The PDK used here is IHP SG13G2 with a modified .lib file: the timing, capacitance and power values were changed, while the .lef, .gds and wire RC files are unchanged. All results below are for the modified .lib, and differ from what the original PDK gives.

### src/rtl/gray_pkg.sv
// Shared Gray-code helpers and width limits for the Gray counter and pointer synchronisers.
// Optional build macro honoured by users of this package: GRAY_COUNTER_SATURATE_EN.
package gray_pkg;

   localparam int GRAY_WIDTH_MIN = 2;
   localparam int GRAY_WIDTH_MAX = 32;

   typedef enum logic [1:0] {
      OP_HOLD,
      OP_LOAD,
      OP_UP,
      OP_DOWN
   } step_op_e;

   function automatic logic [31:0] bin2gray(input logic [31:0] w);
      return w ^ (w >> 1);
   endfunction

   // Each binary bit is the XOR of all Gray bits at or above it.
   function automatic logic [31:0] gray2bin(input logic [31:0] w);
      logic [31:0] b;
      b[31] = w[31];
      for (int i = 30; i >= 0; i--) begin
         b[i] = b[i+1] ^ w[i];
      end
      return b;
   endfunction

endpackage

### src/rtl/gray_next.sv
// Combinational next-state logic for gray_counter_n: load/step/hold selection, wrap or saturate.
// Define GRAY_COUNTER_SATURATE_EN to clamp at the ends instead of wrapping.
module gray_next
   import gray_pkg::*;
#(
   parameter int WIDTH = 4
) (
   input  logic [WIDTH-1:0] cnt,
   input  logic             en,
   input  logic             up,
   input  logic             load,
   input  logic [WIDTH-1:0] load_val,
   output logic [WIDTH-1:0] nxt_bin,
   output logic [WIDTH-1:0] nxt_gray,
   output logic             nxt_tc
);

   localparam logic [WIDTH-1:0] MAX_VAL = '1;
   localparam logic [WIDTH-1:0] ONE_VAL = WIDTH'(1);

   step_op_e w_op;
   logic     w_atMax;
   logic     w_atZero;

   assign w_atMax  = (cnt == MAX_VAL);
   assign w_atZero = (cnt == '0);

   // Load outranks counting; up is only looked at when a step is actually taken.
   always_comb begin
      w_op = OP_HOLD;
      if (load) begin
         w_op = OP_LOAD;
      end else if (en) begin
         w_op = up ? OP_UP : OP_DOWN;
      end
   end

   // tc flags the step that wraps (or, when saturating, the step that lands on the end value).
   always_comb begin
      nxt_bin = cnt;
      nxt_tc  = 1'b0;
      unique case (w_op)
         OP_LOAD: begin
            nxt_bin = load_val;
         end
         OP_UP: begin
`ifdef GRAY_COUNTER_SATURATE_EN
            if (!w_atMax) begin
               nxt_bin = cnt + ONE_VAL;
               nxt_tc  = (cnt == (MAX_VAL - ONE_VAL));
            end
`else
            nxt_bin = cnt + ONE_VAL;
            nxt_tc  = w_atMax;
`endif
         end
         OP_DOWN: begin
`ifdef GRAY_COUNTER_SATURATE_EN
            if (!w_atZero) begin
               nxt_bin = cnt - ONE_VAL;
               nxt_tc  = (cnt == ONE_VAL);
            end
`else
            nxt_bin = cnt - ONE_VAL;
            nxt_tc  = w_atZero;
`endif
         end
         default: begin
         end
      endcase
   end

   assign nxt_gray = WIDTH'(bin2gray(32'(nxt_bin)));

endmodule

### src/rtl/gray_counter_n.sv
// Parametrised Gray-code counter with enable, direction, load, binary mirror and terminal-count pulse.
// Build option: define GRAY_COUNTER_SATURATE_EN for saturating instead of wrapping ends.
module gray_counter_n
   import gray_pkg::*;
#(
   parameter int          WIDTH = 4,
   parameter int unsigned INIT  = 0
) (
   input  logic             clk,
   input  logic             reset_n,
   input  logic             en,
   input  logic             up,
   input  logic             load,
   input  logic [WIDTH-1:0] load_val,
   output logic [WIDTH-1:0] gray_out,
   output logic [WIDTH-1:0] bin_out,
   output logic             tc
);

   if ((WIDTH < GRAY_WIDTH_MIN) || (WIDTH > GRAY_WIDTH_MAX)) begin : g_badWidth
      $fatal(1, "gray_counter_n: WIDTH=%0d outside %0d..%0d", WIDTH, GRAY_WIDTH_MIN, GRAY_WIDTH_MAX);
   end
   if (longint'(INIT) >= (longint'(1) << WIDTH)) begin : g_badInit
      $fatal(1, "gray_counter_n: INIT=%0d does not fit in %0d bits", INIT, WIDTH);
   end

   localparam logic [WIDTH-1:0] INIT_BIN  = WIDTH'(INIT);
   localparam logic [WIDTH-1:0] INIT_GRAY = WIDTH'(bin2gray(32'(INIT_BIN)));

   logic [WIDTH-1:0] r_bin;
   logic [WIDTH-1:0] r_gray;
   logic             r_tc;
   logic [WIDTH-1:0] w_nxtBin;
   logic [WIDTH-1:0] w_nxtGray;
   logic             w_nxtTc;

   gray_next #(
      .WIDTH(WIDTH)
   ) u_next (
      .cnt     (r_bin),
      .en      (en),
      .up      (up),
      .load    (load),
      .load_val(load_val),
      .nxt_bin (w_nxtBin),
      .nxt_gray(w_nxtGray),
      .nxt_tc  (w_nxtTc)
   );

   // Gray is registered from the next binary value so the output bus never glitches.
   always_ff @(posedge clk or negedge reset_n) begin
      if (!reset_n) begin
         r_bin  <= INIT_BIN;
         r_gray <= INIT_GRAY;
         r_tc   <= 1'b0;
      end else begin
         r_bin  <= w_nxtBin;
         r_gray <= w_nxtGray;
         r_tc   <= w_nxtTc;
      end
   end

   assign bin_out  = r_bin;
   assign gray_out = r_gray;
   assign tc       = r_tc;

endmodule

### config.mk
export PLATFORM = ihp-sg13g2
export DESIGN_NAME = gray_counter_n
export DESIGN_NICKNAME = d
export VERILOG_FILES = /design/src/rtl/gray_pkg.sv /design/src/rtl/gray_next.sv /design/src/rtl/gray_counter_n.sv
export SDC_FILE = /design/constraint.sdc
export NUM_CORES = 1
export LEC_CHECK = 0
export BUFFER_PORTS_ARGS = -buffer_cell sg13g2_buf_4
export CAP_MARGIN = 20
export CORE_AREA = 22 22 85 88
export DETAILED_ROUTE_END_ITERATION = 7
export DIE_AREA = 0 0 107 110
export LIB_FILES = /design/modified/sg13g2_stdcell_typ_1p20V_25C.lib
export SLEW_MARGIN = 30
export SYNTH_ARGS = -nofsm -noshare
export SYNTH_HDL_FRONTEND = slang
export SYNTH_SLANG_ARGS = --single-unit
### constraint.sdc
create_clock -name clk -period 2.05 [get_ports clk]
set_clock_uncertainty 0.1 [all_clocks]
set_input_delay 0.1025 -clock clk [delete_from_list [all_inputs] [get_ports clk]]
set_output_delay 0.1025 -clock clk [all_outputs]
set_load 0.1 [all_outputs]
### ihp-sg13g2_excerpts/config.mk
# Some lines of ihp-sg13g2/config.mk
# The design's config.mk overrides what is set with ?=.
export DONT_USE_CELLS += \
sg13g2_lgcp_1 \
sg13g2_sighold \
sg13g2_slgcp_1 \
sg13g2_dfrbp_2
export MIN_ROUTING_LAYER    ?= Metal2
export MAX_ROUTING_LAYER    ?= Metal5
### ihp-sg13g2_excerpts/tech.lef
# Some lines of ihp-sg13g2/lef/sg13g2_tech.lef
LAYER Metal1
  TYPE ROUTING ;
  DIRECTION HORIZONTAL ;
  PITCH 0.42 ;
  WIDTH 0.16 ;
END Metal1
LAYER Metal2
  TYPE ROUTING ;
  DIRECTION VERTICAL ;
  PITCH 0.48 ;
  WIDTH 0.20 ;
END Metal2
LAYER Metal3
  TYPE ROUTING ;
  DIRECTION HORIZONTAL ;
  PITCH 0.42 ;
  WIDTH 0.20 ;
END Metal3
LAYER Metal4
  TYPE ROUTING ;
  DIRECTION VERTICAL ;
  PITCH 0.48 ;
  WIDTH 0.20 ;
END Metal4
LAYER Metal5
  TYPE ROUTING ;
  DIRECTION HORIZONTAL ;
  PITCH 0.42 ;
  WIDTH 0.20 ;
END Metal5
# Some lines of ihp-sg13g2/lef/sg13g2_stdcell.lef
SITE CoreSite
  CLASS CORE ;
  SIZE 0.48 BY 3.78 ;
END CoreSite
### ihp-sg13g2_excerpts/setRC.tcl
# Some lines of ihp-sg13g2/setRC.tcl
# kohm/um and pF/um, for estimates until the routed wires are extracted.
set_layer_rc -layer Metal2 -resistance 2.53519E-03 -capacitance 1.69121E-04
set_layer_rc -layer Metal3 -resistance 1.54329E-03 -capacitance 1.82832E-04
set_layer_rc -layer Metal4 -resistance 6.31424E-04 -capacitance 1.66454E-04
set_layer_rc -layer Metal5 -resistance 6.84051E-04 -capacitance 8.57431E-05
set_wire_rc -signal -resistance 2.07259E-03 -capacitance 1.73072E-04
set_wire_rc -clock -resistance 2.48603E-03 -capacitance 1.44812E-04
### ihp-sg13g2_excerpts/modified/cells.lib
/* modified .lib: these are not the original PDK's values */
/* An excerpt, not the whole library; the values are the modified ones that the flow read. Cells:
   for some kinds of gate, the type with the most instances after synthesis of the first run. Some
   cells of the worst setup path after layout of the first run are included. Delay tables are given
   for some arcs of that path, cut to the rows and columns near its slews and loads. Of an arc's
   conditions, only those that set its delay on the path are kept. The other tables are samples, cut
   to their first index points. Everything else is left out. */
/* /design/modified/sg13g2_stdcell_typ_1p20V_25C.lib (modified) */
library (sg13g2_stdcell_typ_1p20V_25C) {
  delay_model : table_lookup;
  capacitive_load_unit (1,pf);
  leakage_power_unit : "1pW";
  time_unit : "1ns";
  voltage_unit : "1V";
  nom_voltage : 1.2;
  power_lut_template (POWER_7x7ds1) {
    variable_1 : input_transition_time;
    variable_2 : total_output_net_capacitance;
  }
  lu_table_template (TIMING_DELAY_7x7ds1) {
    variable_1 : input_net_transition;
    variable_2 : total_output_net_capacitance;
  }
  power_lut_template (passive_POWER_7x1ds1) {
    variable_1 : input_transition_time;
  }
  cell (sg13g2_a21oi_1) {
    area : 9.072;
    cell_leakage_power : 72.1205;
    pin (Y) {
      direction : "output";
      function : "!((A1*A2)+B1)";
      timing () {
        related_pin : "A1";
        timing_sense : negative_unate;
        timing_type : combinational;
        cell_rise (TIMING_DELAY_7x7ds1) {
          index_1 ("0.0186, 0.0966");
          index_2 ("0.001, 0.0234");
          values ( \
            "0.0492557, 0.187638", \
            "0.0762802, 0.22172" \
          );
        }
      }
    }
    pin (A1) {
      direction : "input";
      capacitance : 0.00265225;
    }
    pin (A2) {
      direction : "input";
      capacitance : 0.00268355;
    }
    pin (B1) {
      direction : "input";
      capacitance : 0.0025329;
    }
  }
  cell (sg13g2_and3_1) {
    area : 12.7008;
    pin (X) {
      direction : "output";
      function : "(A*B*C)";
      timing () {
        related_pin : "B";
        timing_sense : positive_unate;
        timing_type : combinational;
        cell_rise (TIMING_DELAY_7x7ds1) {
          index_1 ("0.0186, 0.0966, 0.174");
          index_2 ("0.001, 0.0234");
          values ( \
            "0.130818, 0.230435", \
            "0.171311, 0.271879", \
            "0.201374, 0.30414" \
          );
        }
      }
    }
    pin (A) {
      direction : "input";
      capacitance : 0.00180036;
    }
    pin (B) {
      direction : "input";
      capacitance : 0.00178523;
    }
    pin (C) {
      direction : "input";
      capacitance : 0.00179096;
    }
  }
  cell (sg13g2_and4_1) {
    area : 14.5152;
    cell_leakage_power : 124.565;
    pin (X) {
      direction : "output";
      function : "(A*B*C*D)";
    }
    pin (A) {
      direction : "input";
      capacitance : 0.00168254;
    }
    pin (B) {
      direction : "input";
      capacitance : 0.00177201;
    }
    pin (C) {
      direction : "input";
      capacitance : 0.00176874;
    }
    pin (D) {
      direction : "input";
      capacitance : 0.0017744;
    }
  }
  cell (sg13g2_buf_2) {
    area : 9.072;
    cell_leakage_power : 136.159;
    pin (X) {
      direction : "output";
      function : "A";
      timing () {
        related_pin : "A";
        timing_sense : positive_unate;
        timing_type : combinational;
        cell_rise (TIMING_DELAY_7x7ds1) {
          index_1 ("0.0186, 0.0966, 0.174");
          index_2 ("0.001, 0.0468");
          values ( \
            "0.0414905, 0.0933895", \
            "0.0691962, 0.121895", \
            "0.0871224, 0.140917" \
          );
        }
      }
    }
    pin (A) {
      direction : "input";
      capacitance : 0.00233114;
    }
  }
  cell (sg13g2_dfrbpq_1) {
    area : 48.9888;
    cell_leakage_power : 393.097;
    pin (Q) {
      direction : "output";
      function : "IQ";
      timing () {
        related_pin : "CLK";
        timing_sense : non_unate;
        timing_type : rising_edge;
        cell_rise (TIMING_DELAY_7x7ds1) {
          index_1 ("0.0186, 0.0966, 0.174");
          index_2 ("0.039, 0.0648, 0.108");
          values ( \
            "0.201303, 0.255924, 0.346776", \
            "0.230382, 0.284731, 0.375643", \
            "0.24979, 0.304131, 0.395015" \
          );
        }
      }
    }
    pin (CLK) {
      direction : "input";
      capacitance : 0.00216035;
      internal_power () {
        rise_power (passive_POWER_7x1ds1) {
          index_1 ("0.0186, 0.0966, 0.174");
          values ( \
            "0.00872697, 0.0084218, 0.00844265" \
          );
        }
      }
    }
    pin (D) {
      direction : "input";
      capacitance : 0.0011073;
    }
    pin (RESET_B) {
      direction : "input";
      capacitance : 0.00396759;
    }
    ff (IQ,IQN) {
      clear : "RESET_B'";
      clocked_on : "CLK";
      next_state : "D";
    }
  }
  cell (sg13g2_inv_1) {
    area : 5.4432;
    cell_leakage_power : 48.5125;
    pin (Y) {
      direction : "output";
      function : "!(A)";
      timing () {
        related_pin : "A";
        timing_sense : negative_unate;
        timing_type : combinational;
        cell_rise (TIMING_DELAY_7x7ds1) {
          index_1 ("0.0186, 0.0966, 0.174");
          index_2 ("0.001, 0.0234, 0.039");
          values ( \
            "0.0269398, 0.111215, 0.167859", \
            "0.0521818, 0.166866, 0.225768", \
            "0.0647917, 0.210949, 0.27672" \
          );
        }
      }
    }
    pin (A) {
      direction : "input";
      capacitance : 0.00235131;
    }
  }
  cell (sg13g2_mux2_1) {
    area : 18.144;
    cell_leakage_power : 302.997;
    pin (X) {
      direction : "output";
      function : "(!S*A0)+(S*A1)";
      timing () {
        related_pin : "A0";
        timing_sense : positive_unate;
        timing_type : combinational;
        cell_rise (TIMING_DELAY_7x7ds1) {
          index_1 ("0.0186, 0.0966, 0.174");
          index_2 ("0.001, 0.0234");
          values ( \
            "0.0972031, 0.184091", \
            "0.140898, 0.228195", \
            "0.170631, 0.259027" \
          );
        }
      }
    }
    pin (A0) {
      direction : "input";
      capacitance : 0.00280836;
    }
    pin (A1) {
      direction : "input";
      capacitance : 0.00291346;
    }
    pin (S) {
      direction : "input";
      capacitance : 0.00510081;
    }
  }
  cell (sg13g2_nand2_1) {
    area : 7.2576;
    cell_leakage_power : 77.9958;
    pin (Y) {
      direction : "output";
      function : "!(A*B)";
      timing () {
        related_pin : "A";
        timing_sense : negative_unate;
        timing_type : combinational;
        cell_rise (TIMING_DELAY_7x7ds1) {
          index_1 ("0.0186, 0.0966, 0.174");
          index_2 ("0.001, 0.0234, 0.039");
          values ( \
            "0.0181744, 0.0694882, 0.104077", \
            "0.0349645, 0.10361, 0.139433", \
            "0.0433434, 0.130646, 0.170747" \
          );
        }
      }
    }
    pin (A) {
      direction : "input";
      capacitance : 0.00285707;
    }
    pin (B) {
      direction : "input";
      capacitance : 0.00294834;
    }
  }
  cell (sg13g2_nor3_1) {
    area : 9.072;
    cell_leakage_power : 117.904;
    pin (Y) {
      direction : "output";
      function : "!(A+B+C)";
      timing () {
        related_pin : "A";
        timing_sense : negative_unate;
        timing_type : combinational;
        cell_rise (TIMING_DELAY_7x7ds1) {
          index_1 ("0.0186, 0.0966");
          index_2 ("0.001, 0.0234, 0.039");
          values ( \
            "0.0905846, 0.32521, 0.486328", \
            "0.120761, 0.357521, 0.519143" \
          );
        }
      }
    }
    pin (A) {
      direction : "input";
      capacitance : 0.00252922;
    }
    pin (B) {
      direction : "input";
      capacitance : 0.0025387;
    }
    pin (C) {
      direction : "input";
      capacitance : 0.00243496;
    }
  }
  cell (sg13g2_o21ai_1) {
    area : 9.072;
    cell_leakage_power : 75.984;
    pin (Y) {
      direction : "output";
      function : "!((A1+A2)*B1)";
      timing () {
        related_pin : "A2";
        timing_sense : negative_unate;
        timing_type : combinational;
        cell_rise (TIMING_DELAY_7x7ds1) {
          index_1 ("0.0186, 0.0966");
          index_2 ("0.001, 0.0234");
          values ( \
            "0.0596535, 0.220691", \
            "0.0896553, 0.257032" \
          );
        }
      }
      internal_power () {
        related_pin : "B1";
        rise_power (POWER_7x7ds1) {
          index_1 ("0.0186, 0.0966");
          index_2 ("0.001, 0.0234, 0.039");
          values ( \
            "0.00138091, 0.00179967, 0.00179346", \
            "0.00125586, 0.00160722, 0.00163899" \
          );
        }
      }
    }
    pin (A1) {
      direction : "input";
      capacitance : 0.00323669;
    }
    pin (A2) {
      direction : "input";
      capacitance : 0.00320698;
    }
    pin (B1) {
      direction : "input";
      capacitance : 0.00308124;
    }
  }
  cell (sg13g2_xnor2_1) {
    area : 14.5152;
    cell_leakage_power : 177.238;
    pin (Y) {
      direction : "output";
      function : "!(A^B)";
      internal_power () {
        related_pin : "B";
        rise_power (POWER_7x7ds1) {
          index_1 ("0.0186, 0.0966, 0.174");
          index_2 ("0.001, 0.0234, 0.039");
          values ( \
            "0.00652282, 0.00649571, 0.00634773", \
            "0.00624633, 0.0063756, 0.00634418", \
            "0.0062509, 0.00638703, 0.00634194" \
          );
        }
      }
    }
    pin (A) {
      direction : "input";
      capacitance : 0.00550935;
    }
    pin (B) {
      direction : "input";
      capacitance : 0.00498654;
    }
  }
  cell (sg13g2_xor2_1) {
    area : 14.5152;
    pin (X) {
      direction : "output";
      function : "(A^B)";
      timing () {
        related_pin : "A";
        timing_sense : positive_unate;
        timing_type : combinational;
        when : "!B";
        cell_rise (TIMING_DELAY_7x7ds1) {
          index_1 ("0.0186, 0.0966, 0.174, 0.3294");
          index_2 ("0.001, 0.0234, 0.039");
          values ( \
            "0.0703987, 0.201527, 0.290169", \
            "0.106528, 0.236992, 0.325854", \
            "0.13094, 0.260785, 0.349472", \
            "0.166927, 0.296059, 0.384518" \
          );
        }
      }
      timing () {
        related_pin : "B";
        timing_sense : positive_unate;
        timing_type : combinational;
        when : "!A";
        cell_fall (TIMING_DELAY_7x7ds1) {
          index_1 ("0.0186, 0.0966, 0.174");
          index_2 ("0.001, 0.0234, 0.039");
          values ( \
            "0.0793452, 0.139038, 0.173526", \
            "0.109934, 0.171043, 0.205825", \
            "0.130764, 0.193411, 0.228609" \
          );
        }
      }
    }
    pin (A) {
      direction : "input";
      capacitance : 0.00563036;
    }
    pin (B) {
      direction : "input";
      capacitance : 0.0050329;
    }
  }
}
The following results are with the modified .lib, not the original.
== Word level (Yosys, flattened, before mapping) ==
Index checks and enable logic that the tools add are counted.
Storage, ports and cells
  register bits: 9
  output and inout bits: 9
  logic and storage cells: 16
Cells by class
  $add $sub $neg: 2
  equal/unequal tests: 4
  muxes and demuxes: 5
  bitwise operators: 1
  reductions and logical operators: 1
Operator list (number)
  case mux 4 bit (3 select lines): 1
  adder 4 x 1 -> 4 bit (second input constant): 1
  equality test 2 bit (second input constant): 2
  equality test 4 bit (second input constant): 1
  zero test 4 bit: 1
  2-to-1 mux 2 bit: 2
  subtractor 4 x 1 -> 4 bit (second input constant): 1
  XOR 4 x 3 -> 4 bit: 1
  equality test 2 x 1 -> 1 bit (second input constant): 1
  case mux 1 bit (2 select lines): 1
  2-to-1 mux 1 bit: 1

== Longest topological paths before layout ==
Gate-level depths: netlist of the first run.
  word-level depth: 6
  depth in mapped cells: 5

== Modules after synthesis ==
From an unflattened synthesis of the first run, not the netlist that was laid out.
Second synthesis, totals
  cell total of the unflattened synthesis: 45
  area total of the unflattened synthesis: 823.7 um^2
Modules (own cells, without submodules)
  gray_counter_n: times used 1, cells each 9, area an instance 440.9 um^2
  gray_next: times used 1, cells each 36, area an instance 382.8 um^2

== Worst setup path after synthesis of the first run ==
OpenSTA, ideal clock, no wires.
  path type: flip-flop to flip-flop
  start: register r_bin[0], in the netlist bin_out[0]
  end: register r_gray[2], in the netlist gray_out[2]
  setup time: 0.091 ns
  arrival time: 1.101 ns
  data required time: 1.859 ns
  setup slack: 0.758 ns
  cell stages (with the launch flop): 6
  cells stage by stage: dfrbpq_1 -> and4_1 -> a21oi_1 -> a21oi_1 -> xnor2_1 -> mux2_1
On the way
  cells in the longest elaborated chain, start to end: 3
  elaborated cells between the ends (all ways): 4
  those cells by class: 2 x add/sub; 1 x mux; 1 x bitwise
Ends and longest elaborated chain
  start, declared: RTL line gray_counter_n.sv:30  | logic [WIDTH-1:0] r_bin;
  start signal, assigned: RTL line gray_counter_n.sv:57  | r_bin <= w_nxtBin;
  subtractor 4 x 1 -> 4 bit / adder 4 x 1 -> 4 bit (equally long branches): RTL line gray_next.sv:64, gray_next.sv:53
  case mux 4 bit (3 select lines) *: RTL line gray_next.sv:42  | unique case (w_op)
  XOR 4 x 3 -> 4 bit *: RTL line gray_pkg.sv:16  | return w ^ (w >> 1);
  net u_next.nxt_gray[2]: RTL line gray_next.sv:14  | output logic [WIDTH-1:0] nxt_gray,
  end signal, assigned: RTL line gray_counter_n.sv:58  | r_gray <= w_nxtGray;
  end, declared: RTL line gray_counter_n.sv:31  | logic [WIDTH-1:0] r_gray;
Mark *: on every way through the listed nets, which the timed path passes. The rest lies on a longest branch.

== Final worst setup path of the first run ==
  start: register r_bin[0], in the netlist bin_out[0]
  end: register r_gray[1], in the netlist gray_out[1]
On the way
  cells in the longest elaborated chain, start to end: 3
  elaborated cells between the ends (all ways): 4
  those cells by class: 2 x add/sub; 1 x mux; 1 x bitwise
Ends and longest elaborated chain
  subtractor 4 x 1 -> 4 bit / adder 4 x 1 -> 4 bit (equally long branches): RTL line gray_next.sv:64, gray_next.sv:53
  case mux 4 bit (3 select lines) *: RTL line gray_next.sv:42
  net u_next.nxt_bin[2]: RTL line gray_next.sv:13  | output logic [WIDTH-1:0] nxt_bin,
  XOR 4 x 3 -> 4 bit *: RTL line gray_pkg.sv:16
  net u_next.nxt_gray[1]: RTL line gray_next.sv:14
Marked as above.

== Cells and area after synthesis of the first run, for the excerpt's cell types ==
Cells by type
  dfrbpq_1: number 8, total area 391.9 um^2
  xnor2_1: number 6, total area 87.1 um^2
  o21ai_1: number 6, total area 54.4 um^2
  xor2_1: number 5, total area 72.6 um^2
  nand2_1: number 5, total area 36.3 um^2
  nor3_1: number 3, total area 27.2 um^2
  a21oi_1: number 2, total area 18.1 um^2
  mux2_1: number 1, total area 18.1 um^2
  and4_1: number 1, total area 14.5 um^2
  and3_1: number 1, total area 12.7 um^2
  buf_2: number 1, total area 9.1 um^2
  inv_1: number 1, total area 5.4 um^2
  other types (4): number 6, total area 49.0 um^2
  total: number 46, total area 796.5 um^2

== Worst setup path after layout of the first run, arc by arc ==
Extracted parasitics: loads include the wires, and delays are computed at the effective capacitance, not at the whole load.
Launch
  path type: flip-flop to flip-flop
  launch clock arrival: 0.1015 ns
Arcs
  dfrbpq_1: timing arc CLK->Q, edges rise->rise, input wire delay 0.0000 ns, slew at the input 0.0267 ns, load 0.0391 pF, arc delay 0.2039 ns, output arrival 0.3054 ns
  and3_1: timing arc B->X, edges rise->rise, input wire delay 0.0008 ns, slew at the input 0.1243 ns, load 0.0036 pF, arc delay 0.1939 ns, output arrival 0.5001 ns
  o21ai_1: timing arc A1->Y, edges rise->fall, input wire delay 0.0000 ns, slew at the input 0.0468 ns, load 0.0142 pF, arc delay 0.1159 ns, output arrival 0.6160 ns
  xor2_1: timing arc B->X, edges fall->fall, input wire delay 0.0001 ns, slew at the input 0.1016 ns, load 0.0076 pF, arc delay 0.1294 ns, output arrival 0.7456 ns
  o21ai_1: timing arc A2->Y, edges fall->rise, input wire delay 0.0001 ns, slew at the input 0.0852 ns, load 0.0103 pF, arc delay 0.1543 ns, output arrival 0.8999 ns
  xor2_1: timing arc A->X, edges rise->rise, input wire delay 0.0001 ns, slew at the input 0.1403 ns, load 0.0036 pF, arc delay 0.1353 ns, output arrival 1.0353 ns
At the end point
  arrival time: 1.0354 ns
  data required time: 1.9584 ns
  setup slack: 0.9230 ns

The following results are with the modified .lib, not the original.
==> results of run 1 <==
-- cells by family after synthesis --
group / after synthesis / synth area share, %
XOR/XNOR: 11 / 20.05
AND/OR/NAND/NOR: 14 / 15.26
AO/OA/AOI/OAI: 9 / 10.47
multiplexers: 1 / 2.278
buffers and inverters: 3 / 2.734
flip-flops: 8 / 49.21
-- cell type report --
class	instances	area, um2	share of cell area (%)
inverter	1	5.443	0.5128
multi-input combinational	35	382.8	36.07
clock buffer	3	27.22	2.564
timing repair buffer	18	254.0	23.93
sequential	8	391.9	36.92
-- routing by layer --
| metal | share of wire [%] | up-vias |
|---|---|---|
| Metal1 | - | 198 |
| Metal5 | 0 | - |
| Metal4 | 0.29 | 0 |
| Metal2 | 43 | 156 |
| Metal3 | 56 | 2 |
-- report_power, final --
part	total, mW	internal (mW)	switching [mW]
logic	0.199	0.0579	0.141
registers	0.209	0.194	0.0152
clock network	0.0537	0.0273	0.0262
-- through the flow --
stage	cell area (um2)	hold slack (ns)	std cells	power (mW)
2_1_floorplan	796.5	0.07623	46	0.3528
3_3_place_gp	1034	0.1386	62	0.4099
3_5_place_dp	1034	0.1411	62	0.4122
4_1_cts	1061	0.02787	65	0.4671
5_1_grt	1061	0.02475	65	0.4807
6_report	1061	0.03371	65	0.4623
-- sequential cells by signal (all words and copies together) (netlist names) --
signal    flops
gray_out      3
tc            1
bin_out       4
-- worst max-delay path, cell delays in order, from the launching register on --
cell	delay, ns
dfrbpq_1	0.20
and3_1	0.19
o21ai_1	0.12
xor2_1	0.13
o21ai_1	0.15
xor2_1	0.14
-- worst paths after layout --
path	end	slack (ns)	cells past startpoint
worst min register to register	bin_out[3]$_DFF_PN0_	0.25	2
worst max register to register	gray_out[1]$_DFF_PN0_	0.92	5
worst max-delay path	gray_out[1]$_DFF_PN0_	0.92	5
worst min-delay path	bin_out[3]$_DFF_PN0_	0.03	3
min in group asynchronous	bin_out[3]$_DFF_PN0_	0.05	1
max in group asynchronous	bin_out[2]$_DFF_PN0_	1.78	1
-- Yosys cell counts --
library cell,n
and4_1,1
nor2_1,3
o21ai_1,6
inv_1,1
and3_1,1
a21oi_1,2
nor3_1,3
nand2_1,5
buf_2,1
mux2_1,1
dfrbpq_1,8
a22oi_1,1
nor2b_1,1
xor2_1,5
xnor2_1,6
buf_1,1
==> flow_metrics.py, run 1 <==
metrics = {
    "global_route": {
        "metal3_usage_pct": 4.299,
        "grtUsagemetal2_pct": 4.330,
        "grt_max_degree": 9,
        "grt_pass1_vias": 383,
        "grt_overflow_total": 0,
        "grt.busiest_layer": "Metal2",
        "antenna_found_initial": 0,
        "metal4_usage_pct": 0,
        "grt_pass1_wl_mm": 2.606,
        "grt_usage_pct": 2.166,
    },
    "sta": {
        "finalHoldViolations": 0,
        "worstMarginPinSlew_ns": 0.1893,
        "fmaxAchievable_ghz": 0.8874,
        "drv_slew": 0,
        "fin_tns_setup_ns": 0,
        "fin_crit_ns": 1.127,
        "rsz0062_at_grt": "false",
        "fin_crit_sh_pct": 54.97,
        "setup_viol": 0,
        "final.setup.worst_slack_ns": 0.9230,
        "drv_fanout": 0,
        "maxSlewHeadroom_pct": 92.45,
    },
    "floorplanning": {
        "die_h_um": 110,
        "die_width_um": 107,
        "start_util_pct": 19.71,
        "core_um2": 4041,
        "row_count": 17,
        "die_area_um2": 11770,
        "nWellTaps": 0,
        "io_pins": 18,
    },
    "yosys": {
        "syn_avg_cell_area_um2": 17.32,
        "yosys_register_bits": 8,
        "syn_area_um2": 796.5,
        "syn-num-nets": 55,
        "synth_area_leaders": "dfrbpq_1 (49%), xnor2_1 (11%), xor2_1 (9.1%)",
        "synth_top_area_share_pct": 49.21,
        "ys_warn_count": 1,
        "yosys.area.top_type": "dfrbpq_1",
        "ys_seq_area_share_pct": 49.21,
        "ys_types": 16,
        "syn_inst": 46,
    },
    "cells_and_area": {
        "antenna_cells": 0,
        "area_delta_synth_final_pct": 33.26,
        "final_cell_mix": "buf_4 (17), dfrbpq_1 (8), o21ai_1 (6), xnor2_1 (6)",
        "drive_gt1_share_pct": 30.77,
        "fillerInstances": 289,
        "fin_util_pct": 26.27,
        "final_nets": 76,
        "layout_commonest_cell": "buf_4",
    },
    "setup_path": {
        "end_kind": "flip-flop",
        "cp.arrival_ns": 1.04,
        "cp_max_fo": 8,
        "crit_path_start_kind": "flip-flop",
        "worstPathRequired_ns": 1.96,
        "r2r-start": "bin_out[0]$_DFF_PN0_",
        "crit_start": "bin_out[0]$_DFF_PN0_",
        "path_class": "reg2reg",
    },
    "place": {
        "dp_hpwl_mm": 1.410,
        "port_buffers": 17,
        "pre_cts_slack_ns": 0.9181,
        "gp_congestion": 0.4860,
    },
    "pwr": {
        "ir_drop_uv": 1620,
        "leakage_nw": 211.2,
        "p_per_area_nw_per_um2": 435.5,
    },
    "clocking": {
        "cts_resized": 0,
        "path_clk_slew_ns": 0.03,
        "ctsRootBufferMaster": "buf_2",
        "h-tree-depth": 1,
        "clockBufferDepth": 2,
        "clock_latency_ns": 0.10,
        "clock-sinks": 8,
        "cts_tree": "built",
        "cts_hold_buffers": 0,
        "cts_buffers": 3,
        "cts_setup_buffers": 0,
    },
    "min_path": {
        "worstHoldStart": "load_val[3]",
        "worstHoldPathType": "in2reg",
    },
    "drt": {
        "dr.first_iter.drc_count": 24,
        "viasPerCell": 5.477,
        "dr_total_vias": 356,
        "routedWlPerCell_um": 26.17,
        "ant_nets": 0,
        "drcViolationCount": 0,
        "drt_wl_total_mm": 1.701,
        "wl_metal2_um": 736,
        "wl_metal3_um": 959,
        "routed-wl-metal4_um": 5,
        "drt_first_pass_iters": 3,
    },
    "run": {
        "maxCapViolCount": 0,
    },
    "outcome": {
        "outcome": "completed",
    },
}
Power figures use the tool's default switching activity.
==> run 2: changes to the inputs <==
- clock period: 2.05 -> 1 ns (I/O delays scaled with it)
The following results are with the modified .lib, not the original.
==> flow_metrics.py, run 2 (synthesized netlist as in run 1, its figures left out) <==
metrics = {
    "drt": {
        "drcViolationCount": 0,
        "drt_first_pass_iters": 3,
        "routedWlPerCell_um": 23.11,
        "routed-wl-metal4_um": 0,
        "wl_metal3_um": 825,
        "top_layer": "Metal3",
        "wl_metal2_um": 907,
        "viasPerCell": 5.173,
        "dr_total_vias": 388,
        "drt_wl_total_mm": 1.733,
        "ant_nets": 0,
        "dr.first_iter.drc_count": 19,
    },
    "clocking": {
        "ctsRootBufferMaster": "buf_2",
        "cts_buffers": 3,
        "path_clk_slew_ns": 0.03,
        "clock_latency_ns": 0.11,
        "h-tree-depth": 1,
        "clockBufferDepth": 2,
        "clock-sinks": 8,
        "cts_tree": "built",
    },
    "cells_and_area": {
        "antenna_cells": 0,
        "drive_gt1_share_pct": 36.00,
        "final_nets": 85,
        "fin_util_pct": 29.10,
        "layout_commonest_cell": "buf_4",
        "largest_reg_flops": 4,
        "area_delta_synth_final_pct": 47.61,
        "final-instance-count-excl-fill": 75,
        "stdcell_area_um2": 1176,
        "final_cell_mix": "buf_4 (17), buf_1 (8), o21ai_1 (6), xnor2_1 (6)",
    },
    "setup_path": {
        "cp_max_fo": 4,
        "r2r_end": "gray_out[1]$_DFF_PN0_",
        "worstPathRequired_ns": 0.91,
        "rr_worst_depth": 5,
        "crit_path_start_kind": "flip-flop",
        "r2r-start": "bin_out[0]$_DFF_PN0_",
        "end_kind": "flip-flop",
        "reg2reg_slack_ns": 0.02,
        "cp.arrival_ns": 0.89,
        "path_class": "reg2reg",
    },
    "sta": {
        "drv_slew": 0,
        "finalHoldViolations": 0,
        "fin_crit_ns": 0.9828,
        "drv_fanout": 0,
        "setup_viol": 0,
        "holdWs_ns": 0.01849,
        "fmaxAchievable_ghz": 1.017,
        "worstMarginPinSlew_ns": 0.1650,
        "fin_crit_sh_pct": 98.28,
        "rsz0062_at_grt": "true",
        "maxSlewHeadroom_pct": 93.42,
    },
    "floorplanning": {
        "io_pins": 18,
        "nWellTaps": 0,
        "core_um2": 4041,
        "start_util_pct": 19.71,
        "die_h_um": 110,
        "die_area_um2": 11770,
        "die_width_um": 107,
        "row_count": 17,
    },
    "pwr": {
        "p_sw_uw": 384.2,
        "leakage_nw": 202.2,
        "power.share.switching_pct": 38.86,
        "pwr-share-comb_pct": 44.9,
        "pwr-share-clk_pct": 12.5,
        "ir_drop_uv": 1895,
        "p_per_area_nw_per_um2": 841.0,
        "internal_power_uw": 604.4,
        "p_seq_share_pct": 42.6,
    },
    "global_route": {
        "grt_pass1_wl_mm": 2.642,
        "grt_overflow_total": 0,
        "grt_max_degree": 9,
        "grt_usage_pct": 2.148,
        "antenna_found_initial": 0,
        "grt_pass1_vias": 418,
    },
    "min_path": {
        "hold_depth": 3,
        "worstHoldStart": "load_val[0]",
        "min_to": "bin_out[0]$_DFF_PN0_",
        "worstHoldPathType": "in2reg",
    },
    "place": {
        "gp_congestion": 0.4645,
        "dp.cells": 66,
        "port_buffers": 17,
        "placed_cell_area_um2": 1074,
        "dp_hpwl_mm": 1.459,
    },
    "outcome": {
        "outcome": "completed",
    },
    "run": {
        "maxCapViolCount": 0,
    },
}
==> run 2: final cells by class <==
type                       count  area (um2)
fill                         287        2865
sequential                     8       397.4
multi-input combinational     35       399.2
timing repair buffer          27       339.3
inverter                       1       5.443
clock buffer                   4       34.47
==> run 2: power by group through the flow <==
| stage | clock (mW) | sequential (mW) | combinational, mW |
|---|---|---|---|
| finish | 0.124 | 0.421 | 0.444 |
| floorplan | 0 | 0.627 | 0.101 |
| detailed placement | 0 | 0.428 | 0.432 |
| global placement | 0 | 0.424 | 0.429 |
| CTS | 0.128 | 0.422 | 0.445 |
| global route | 0.141 | 0.425 | 0.468 |
==> run 2: what timing repair did <==
action / in CTS / in global routing
pin swaps: 2 / 4
setup buffers: 1 / 2
resized for setup: 0 / 2
endpoints found under the hold margin: 5 / 0
setup endpoints to repair: 1 / 3
hold buffers: 2 / 0
==> run 2: worst max path at each step <==
| stage | from | to | cells after the start | slack (ns) |
|---|---|---|---|---|
| floorplan | bin_out[0]$_DFF_PN0_ | gray_out[2]$_DFF_PN0_ | 5 | -0.1 |
| global placement | bin_out[0]$_DFF_PN0_ | gray_out[1]$_DFF_PN0_ | 5 | 0.009 |
| detailed placement | bin_out[0]$_DFF_PN0_ | gray_out[1]$_DFF_PN0_ | 5 | -0.006 |
| CTS | bin_out[1]$_DFF_PN0_ | gray_out[1]$_DFF_PN0_ | 5 | 0.01 |
| global route | bin_out[0]$_DFF_PN0_ | gray_out[1]$_DFF_PN0_ | 5 | -0.03 |
| finish | bin_out[0]$_DFF_PN0_ | gray_out[1]$_DFF_PN0_ | 5 | 0.02 |
==> run 2: per-layer routing <==
| layer | track usage, % | up-vias |
|---|---|---|
| Metal1 | - | 217 |
| Metal2 | 5.351 | 171 |
| Metal3 | 3.439 | 0 |
| Metal4 | 0 | 0 |
| Metal5 | 0 | - |
==> run 2: critical path, cell delays in order (launching register included) <==
cell and delay (ns):
dfrbpq_2 0.15, and3_1 0.16, o21ai_1 0.10, xor2_1 0.12
o21ai_1 0.14, xor2_1 0.12
==> run 2: through the flow <==
step	setup WS, ns	setup TNS (ns)	power, mW
floorplan	-0.09809	-0.2273	0.7286
global placement	0.008961	0	0.8532
detailed placement	-0.006393	-0.006393	0.8599
CTS	0.01326	0	0.9943
global route	-0.03106	-0.07462	1.034
finish	0.01716	0	0.9888
